## src/rtl/fir_pkg.sv

```systemverilog
// Shared sizing and arithmetic helpers for the configurable N-tap FIR filter.
// Helpers work on 64-bit signed values; callers size-cast to their own widths.
package fir_pkg;

  function automatic int acc_w(input int dw, input int cw, input int taps);
    return dw + cw + $clog2(taps);
  endfunction

  // Half-LSB offset added before the arithmetic shift (round-half-up).
  function automatic logic signed [63:0] round_const(input int unsigned shift);
    return (shift == 0) ? 64'sd0 : (64'sd1 <<< (shift - 1));
  endfunction

  function automatic logic [63:0] approx_mask(input int unsigned lsb);
    return ~((64'd1 << lsb) - 64'd1);
  endfunction

  function automatic logic signed [63:0] sat_clip(input  logic signed [63:0] r,
                                                  input  int unsigned        dw,
                                                  output logic               ovf);
    logic signed [63:0] hi;
    logic signed [63:0] lo;
    hi  = (64'sd1 <<< (dw - 1)) - 64'sd1;
    lo  = -(64'sd1 <<< (dw - 1));
    ovf = 1'b0;
    sat_clip = r;
    if (r > hi) begin
      sat_clip = hi;
      ovf      = 1'b1;
    end else if (r < lo) begin
      sat_clip = lo;
      ovf      = 1'b1;
    end
  endfunction

endpackage

```

## src/rtl/fir_coef_bank.sv

```systemverilog
// Coefficient register file: identity reset (c[0] = 1.0), synchronous write,
// out-of-range writes dropped, all taps presented on one flat bus.
module fir_coef_bank #(
  parameter int COEF_W    = 16,
  parameter int TAPS      = 3,
  parameter int OUT_SHIFT = 14
) (
  input  logic                       clk,
  input  logic                       rstN,
  input  logic                       coef_we,
  input  logic [$clog2(TAPS)-1:0]    coef_addr,
  input  logic [COEF_W-1:0]          coef_data,
  output logic [TAPS*COEF_W-1:0]     coef_bus
);

  localparam logic [COEF_W-1:0] C0_ID = COEF_W'(1) << OUT_SHIFT;

  logic [COEF_W-1:0] c [TAPS];

  always_ff @(posedge clk) begin
    if (!rstN) begin
      for (int unsigned k = 0; k < TAPS; k++) begin
        c[k] <= (k == 0) ? C0_ID : '0;
      end
    end else if (coef_we && (int'(coef_addr) < TAPS)) begin
      c[coef_addr] <= coef_data;
    end
  end

  always_comb begin
    coef_bus = '0;
    for (int unsigned k = 0; k < TAPS; k++) begin
      coef_bus[k*COEF_W +: COEF_W] = c[k];
    end
  end

endmodule

```

## src/rtl/fir_ntap_cfg.sv

```systemverilog
// Parametrised direct-form FIR: multiply stage, sum stage, round/saturate
// output register. Valid-qualified with bubbles; coefficients loadable at run time.
module fir_ntap_cfg
  import fir_pkg::*;
#(
  parameter int DATA_W     = 16,
  parameter int COEF_W     = 16,
  parameter int TAPS       = 3,
  parameter int OUT_SHIFT  = 14,
  parameter int APPROX_LSB = 4
) (
  input  logic                     clk,
  input  logic                     rstN,
  input  logic                     in_valid,
  input  logic signed [DATA_W-1:0] x,
  input  logic                     coef_we,
  input  logic [$clog2(TAPS)-1:0]  coef_addr,
  input  logic signed [COEF_W-1:0] coef_data,
  input  logic                     approx_en,
  output logic                     out_valid,
  output logic signed [DATA_W-1:0] y,
  output logic                     sat_flag
);

  localparam int PROD_W = DATA_W + COEF_W;
  localparam int ACC_W  = acc_w(DATA_W, COEF_W, TAPS);
  localparam logic signed [63:0]  RND  = round_const(OUT_SHIFT);
  localparam logic [PROD_W-1:0]   MASK = PROD_W'(approx_mask(APPROX_LSB));

  logic [TAPS*COEF_W-1:0]    coef_bus;
  logic signed [DATA_W-1:0]  dly    [TAPS-1];
  logic signed [DATA_W-1:0]  xtap   [TAPS];
  logic signed [COEF_W-1:0]  cf     [TAPS];
  logic signed [PROD_W-1:0]  prod_m [TAPS];
  logic signed [PROD_W-1:0]  p      [TAPS];
  logic                      v1;
  logic                      v2;
  logic signed [ACC_W-1:0]   acc_c;
  logic signed [ACC_W-1:0]   acc_q;
  logic signed [63:0]        acc_ext;
  logic signed [63:0]        rnd_sh;
  logic signed [63:0]        clip64;
  logic signed [DATA_W-1:0]  y_c;
  logic                      ovf_c;

  // A write in the same cycle as an accepted sample lands after the multiply
  // has already used the old coefficient, since both read the registered bank.
  fir_coef_bank #(
    .COEF_W    (COEF_W),
    .TAPS      (TAPS),
    .OUT_SHIFT (OUT_SHIFT)
  ) u_coef_bank (
    .clk       (clk),
    .rstN      (rstN),
    .coef_we   (coef_we),
    .coef_addr (coef_addr),
    .coef_data (coef_data),
    .coef_bus  (coef_bus)
  );

  always_comb begin
    for (int unsigned k = 0; k < TAPS; k++) begin
      xtap[k]   = (k == 0) ? x : dly[k-1];
      cf[k]     = coef_bus[k*COEF_W +: COEF_W];
      prod_m[k] = PROD_W'(xtap[k]) * PROD_W'(cf[k]);
      if (approx_en) begin
        prod_m[k] = prod_m[k] & MASK;
      end
    end
  end

  always_comb begin
    acc_c = '0;
    for (int unsigned k = 0; k < TAPS; k++) begin
      acc_c = acc_c + ACC_W'(p[k]);
    end
  end

  always_comb begin
    acc_ext = 64'(acc_q);
    rnd_sh  = (acc_ext + RND) >>> OUT_SHIFT;
    ovf_c   = 1'b0;
    clip64  = sat_clip(rnd_sh, DATA_W, ovf_c);
    y_c     = DATA_W'(clip64);
  end

  always_ff @(posedge clk) begin
    if (!rstN) begin
      for (int unsigned k = 0; k < TAPS - 1; k++) begin
        dly[k] <= '0;
      end
      for (int unsigned k = 0; k < TAPS; k++) begin
        p[k] <= '0;
      end
      v1        <= 1'b0;
      v2        <= 1'b0;
      acc_q     <= '0;
      out_valid <= 1'b0;
      y         <= '0;
      sat_flag  <= 1'b0;
    end else begin
      v1 <= in_valid;
      if (in_valid) begin
        dly[0] <= x;
        for (int unsigned k = 1; k < TAPS - 1; k++) begin
          dly[k] <= dly[k-1];
        end
        for (int unsigned k = 0; k < TAPS; k++) begin
          p[k] <= prod_m[k];
        end
      end
      v2 <= v1;
      if (v1) begin
        acc_q <= acc_c;
      end
      out_valid <= v2;
      if (v2) begin
        y        <= y_c;
        sat_flag <= ovf_c;
      end
    end
  end

endmodule
```

## config.mk

```make
export PLATFORM = ihp-sg13g2
export DESIGN_NAME = fir_ntap_cfg
export DESIGN_NICKNAME = d
export VERILOG_FILES = /design/src/rtl/fir_pkg.sv /design/src/rtl/fir_coef_bank.sv /design/src/rtl/fir_ntap_cfg.sv
export SDC_FILE = /design/constraint.sdc
export NUM_CORES = 2
export LEC_CHECK = 0
export BUFFER_PORTS_ARGS = -buffer_cell sg13g2_buf_4
export CORE_ASPECT_RATIO = 1.4
export CORE_UTILIZATION = 33
export CTS_CLUSTER_DIAMETER = 40
export DETAILED_ROUTE_END_ITERATION = 12
export MAX_ROUTING_LAYER = Metal4
export SLEW_MARGIN = 20
export SYNTH_ARGS = -nofsm -noshare
export SYNTH_HDL_FRONTEND = slang
export SYNTH_HIERARCHICAL = 1
export SYNTH_SLANG_ARGS = --single-unit
```

## constraint.sdc

```tcl
create_clock -name clk -period 4.4 [get_ports clk]
set_clock_uncertainty 0.1 [all_clocks]
set_input_delay 0.22 -clock clk [delete_from_list [all_inputs] [get_ports clk]]
set_output_delay 0.22 -clock clk [all_outputs]
set_load 0.1 [all_outputs]
```

### Yosys cells after proc, flatten, opt, wreduce, memory -nomap -nowiden

Memory sizes are Yosys's and may differ from the RTL's.
Index checks and enable logic that the tools add are counted.

* $add $sub $neg: 3
* divide/modulo/power cells: 0
* magnitude comparators: 3
* shift-type cells: 0
* bitwise gates (word level): 5
* equality and inequality tests: 0
* reduce and logical (&&, ||, !) cells: 2
* multipliers: 3
* muxes and demuxes: 22

Operators with widths (number)
* $mul 16x16->32: 3
* $mux 32: 3
* $mux 16: 5
* $add 34x15->35 const B: 1
* $add 33x32->34: 1
* $add 32x32->33: 1
* $gt 21x16->1 const B: 1
* $lt 21x16->1 const B: 1
* $reduce_or 16->1: 1
* $mux 4: 3
* $mux 1: 10
* $or 1x1->1: 5
* $lt 2x2->1 const B: 1
* $mux 2: 1
* $logic_and 1x1->1: 1

* word-level logic and storage cells: 47
* register bits after elaboration: 54
* memories kept: 3
* output and inout bits: 18
* bits in read-only memories: 0
* bits in latches: 0
* RAM bits: 176
* input bits: 39

Memory list
* p: depth 3, width 32, rd ports 3, clocked after Yosys merged registers in 0, write ports 3, line fir_ntap_cfg.sv:35 `logic signed [PROD_W-1:0] p [TAPS];`
* u_coef_bank.c: depth 3, width 16, rd ports 3, clocked after Yosys merged registers in 0, write ports 3, line fir_coef_bank.sv:18 `logic [COEF_W-1:0] c [TAPS];`
* dly: depth 2, width 16, rd ports 2, clocked after Yosys merged registers in 0, write ports 2, line fir_ntap_cfg.sv:31 `logic signed [DATA_W-1:0] dly [TAPS-1];`

### Depth between registers and ports, before layout

* word-level depth: 7
* gate-level depth with buffers: 43
* gate-level depth less buffers: 31

### Hierarchy

The synthesis kept the hierarchy.

By module, submodules not included
* fir_ntap_cfg: sequential area each 8279.1 um^2, cells an instance 8278, area an instance 90420.7 um^2, times used 1
* fir_coef_bank: sequential area each 2351.5 um^2, cells an instance 200, area an instance 3917.3 um^2, times used 1

### Worst setup path before layout

Ideal clock, no wire load.

* path type: register to register
* start point: mem u_coef_bank.c[2][2]
* end point: mem p[0][94] (netlist bit)
* cell stages (with the launch flop): 42
* path buffers: 10
* clock period less this slack: 4.443 ns
* slack: -0.043 ns
* arrival time: 4.220 ns
* data required time: 4.178 ns
* library setup time: 0.122 ns
* cells stage by stage: dfrbpq_1 -> buf_8 -> nand2_1 -> xnor2_1 -> xnor2_1 -> xnor2_1 -> xor2_1 -> buf_2 -> mux2_1 -> buf_1 -> and3_1 -> buf_2 -> or3_1 -> a221oi_1 -> buf_2 -> o21ai_1 -> buf_4 -> o21ai_1 -> [... 6 more ...] -> o21ai_1 -> a21oi_2 -> buf_8 -> o21ai_1 -> a21oi_2 -> o21ai_1 -> buf_2 -> a21oi_2 -> o21ai_1 -> a21o_2 -> a221oi_1 -> buf_4 -> o21ai_1 -> a21oi_2 -> o21ai_1 -> o21ai_1 -> xnor2_1 -> o21ai_1

RTL lines (line)
* from (decl): fir_coef_bank.sv:18
* to (decl): fir_ntap_cfg.sv:35

==> results.sh <==
export IMPL_worst_ep_required_time_ns=4.47
export IMPL_yosysUniqueCellTypes=41
export IMPL_die_x_um=486.9
export IMPL_gr_total_overflow=0
export IMPL_crit_arrival_ns=4.78
export IMPL_r2r_start="u_coef_bank/c[1][2]"
export IMPL_r2r_end="p[0][63]"
export IMPL_whs_ns=0.06577
export IMPL_power_frac_comb=0.329
export IMPL_synth_avg_cell_area_sq_um=11.13
export IMPL_drt_iter0_drc=4325
export IMPL_end_kind="register"
export IMPL_layout_drive_gt1_share=0.06960
export IMPL_synth_most_common_cell="xnor2_1"
export IMPL_fmax_mhz=212.4
export IMPL_ys_warn_count=5
export IMPL_die_area_sq_mm=0.3251
export IMPL_synth_area_leaders="xnor2_1 (20%), dfrbpq_1 (11%), nand2_1 (10%)"
export IMPL_core_sq_mm=0.2831
export IMPL_slew_violations=0
export IMPL_p_int_mw=6.847
export IMPL_layout_min_cycle_time_ns=4.708
export IMPL_holdBufCountCts=0
export IMPL_vias=58370
export IMPL_slew_headroom=0.8352
export IMPL_grt_pass1_vias=52920
export IMPL_cap_violations=0
export IMPL_yosys_top_cells_count="xnor2_1 (1328), nand2_1 (1327), o21ai_1 (911), buf_1 (668), nor2_1 (657)"
export IMPL_tightestPinTransition_ns=0.4133
export IMPL_grt_max_degree=9
export IMPL_cts_made_buffers=58
export IMPL_antenna_cells=0
export IMPL_reg2reg_slack_ns=-0.31
export IMPL_synth_seq_cells=217
export IMPL_violations="negative setup slack"
export IMPL_wl_metal4_um=20610
export IMPL_power_density_mw_per_mm2=89.58
export IMPL_netlist_area_sq_mm=0.09434
export IMPL_clk_pin_slew_worst_paths_ns=0.02
export IMPL_critPathSlowestCell="a221oi_1"
export IMPL_drt_pass1_iterations=7
export IMPL_crit_path_frequent_cell="o21ai_1"
export IMPL_crit_path_max_fanout=8
export IMPL_cts_sinks=217
export IMPL_fillerInstances=18730
export IMPL_outcome="finished, violations left"
export IMPL_n_tap_cell=0
export IMPL_holdCritStartpoint="coef_data[0]"
export IMPL_p_switching_mw=2.855
export IMPL_rows=166
export IMPL_viasPerCell=5.870
export IMPL_final_nets=9936
export IMPL_finalWorstSetupSlack_ns=-0.3082
export IMPL_drv_fanout=0
export IMPL_route_metal3_wl_um=77450
export IMPL_critPathMaxStageDelay_ns=0.22
export IMPL_final_antenna_net_count=0
export IMPL_start_kind="register"
export IMPL_grt_pass1_wl_um=342300
export IMPL_synth_flop_cell="dfrbpq_1"
export IMPL_area_delta_synth_final_pct=14.93
export IMPL_place_congestion=0.5893
export IMPL_hold_end="u_coef_bank/c[1][0]"
export IMPL_yosysSeqAreaShare=0.1127
export IMPL_pin_count=57
export IMPL_insertion_delay_ns=0.30
export IMPL_routed_wl_um=220700
export IMPL_port_buffers=56
export IMPL_reg2reg_depth=35
export IMPL_start_util=0.3332
export IMPL_critPathKind="reg -> reg"
export IMPL_hold_path_class="in -> reg"
export IMPL_antenna_found_initial=1
export IMPL_synth_cells=8478
export IMPL_dp_hpwl_um=184500
export IMPL_cts_tree="done"
export IMPL_clockPowerShare=0.365
export IMPL_cts_root_buf="buf_16"
export IMPL_clockBufferDepth=3
export IMPL_synth_top_area_frac=0.2043
export IMPL_ir_drop_uv=5985
export IMPL_htree_levels=3
export IMPL_holdPathStages=3
export IMPL_track_usage=0.1162
export IMPL_p_leak_nw=11390
export IMPL_die_height_um=667.7
export IMPL_switching_share=0.2939
export IMPL_synth_top_cell_by_area="xnor2_1"
export IMPL_drc=0
export IMPL_p_total_mw=9.713
export IMPL_setup_violations=23
export IMPL_p_seq_frac=0.306
export IMPL_metal2_length_um=122700
export IMPL_hold_viol=0
export IMPL_post_drt_wl_per_cell_um=22.20
export IMPL_fin_crit_sh=1.070
export IMPL_rsz0062_at_grt="yes"
worst max-delay path, delay by kind of cell (launching register included):
| kind | cells | cell delay (ns) |
|---|---|---|
| compound gates | 16 | 2.03 |
| xor+xnor | 3 | 0.51 |
| buf+inv | 8 | 0.82 |
| flops | 1 | 0.20 |
| simple gates | 8 | 0.96 |
routing by layer:
metal | vias to the layer above | GRT usage | part of all wire
Metal1 | 30000 | - | -
Metal2 | 25610 | 0.2357 | 0.56
Metal3 | 2754 | 0.1074 | 0.35
Metal4 | 0 | 0.007609 | 0.093
Metal5 | - | - | 0
cell type report:
class / count / area, sq um / area share
Clock inverter: 22 / 183.3 / 0.001690
Multi-Input combinational cell: 7015 / 72940 / 0.6726
Timing Repair Buffer: 2160 / 18260 / 0.1684
Tie cell: 217 / 1575 / 0.01452
Inverter: 228 / 1250 / 0.01153
Sequential cell: 217 / 10690 / 0.09858
Clock buffer: 84 / 3538 / 0.03263
cells in the final DEF, fill, tap and decap left out, types with 134 or more instances in the layout:
cell type	n
nand3_1	134
a22oi_1	143
nand2_1	1279
a21o_1	160
a21oi_1	457
nor2b_1	136
tiehi	217
nor2_1	646
buf_1	1787
dfrbpq_1	185
xnor2_1	1328
o21ai_1	911
and2_1	392
or2_1	234
nand2b_1	190
xor2_1	410
buf_2	200
inv_1	228
logic make-up (layout without fill, tap and decap cells):
| logic type | count (synthesis) | after routing | share of synthesized area |
|---|---|---|---|
| DFF | 217 | 217 | 0.1127 |
| AOI/OAI and AO/OA | 1802 | 1802 | 0.1880 |
| other | 2 | 217 | 0.0001539 |
| muxes | 97 | 97 | 0.01877 |
| buffers and inverters | 1244 | 2494 | 0.1196 |
| xor gates and xnor gates | 1738 | 1738 | 0.2674 |
| and+or+nand+nor | 3378 | 3378 | 0.2934 |
worst max-delay path by stage:
| stage | start | end | slack (ns) | cells past startpoint |
|---|---|---|---|---|
| 6_report | u_coef_bank/c[1][2] | p[0][63] | -0.31 | 35 |
| 5_1_grt | u_coef_bank/c[1][5] | p[0][62] | -0.61 | 35 |
| 4_1_cts | u_coef_bank/c[0][4] | p[0][28] | -0.09 | 33 |
| 3_5_place_dp | u_coef_bank/c[1][4] | p[0][62] | -0.42 | 33 |
| 3_3_place_gp | dly[0][20] | p[0][94] | -0.36 | 35 |
| 2_1_floorplan | dly[0][20] | p[0][94] | 0.001 | 41 |
stage by stage:
stage / instances / util / TNS [ns] / area [sq um] / worst slack (ns)
final: 9943 / 0.3830 / -3.529 / 108400 / -0.3082
after global routing: 9943 / 0.3830 / -13.39 / 108400 / -0.6148
after CTS: 9845 / 0.3778 / -0.5182 / 107000 / -0.08994
after detailed placement: 9438 / 0.3541 / -4.972 / 100200 / -0.4204
after global placement: 9438 / 0.3541 / -3.571 / 100200 / -0.3552
after floorplan: 8693 / - / 0 / 95930 / 0.001103
power by group through the flow:
stage / sequential (mW) / combinational [mW] / clock (mW)
floorplan: 2.93 / 2.32 / 0
global placement: 2.99 / 2.98 / 0
detailed placement: 2.99 / 3.07 / 0
CTS: 2.98 / 3.14 / 3.55
global route: 2.99 / 3.55 / 3.65
finish: 2.97 / 3.19 / 3.55
registers in the layout, indices dropped and copies added, names as in the netlist:
signal         cells
acc_q             21
dly               32
out_valid          1
p                 96
sat_flag           1
u_coef_bank/c     48
v1                 1
v2                 1
y                 16
what timing repair did:
item / 4_1_cts / 5_1_grt
resized for setup: 172 / 123
cloned: 0 / 0
setup buffers: 301 / 143
setup endpoints to repair: 22 / 45
pin swaps: 249 / 240
Note: power is estimated with default switching activity, not from simulation.
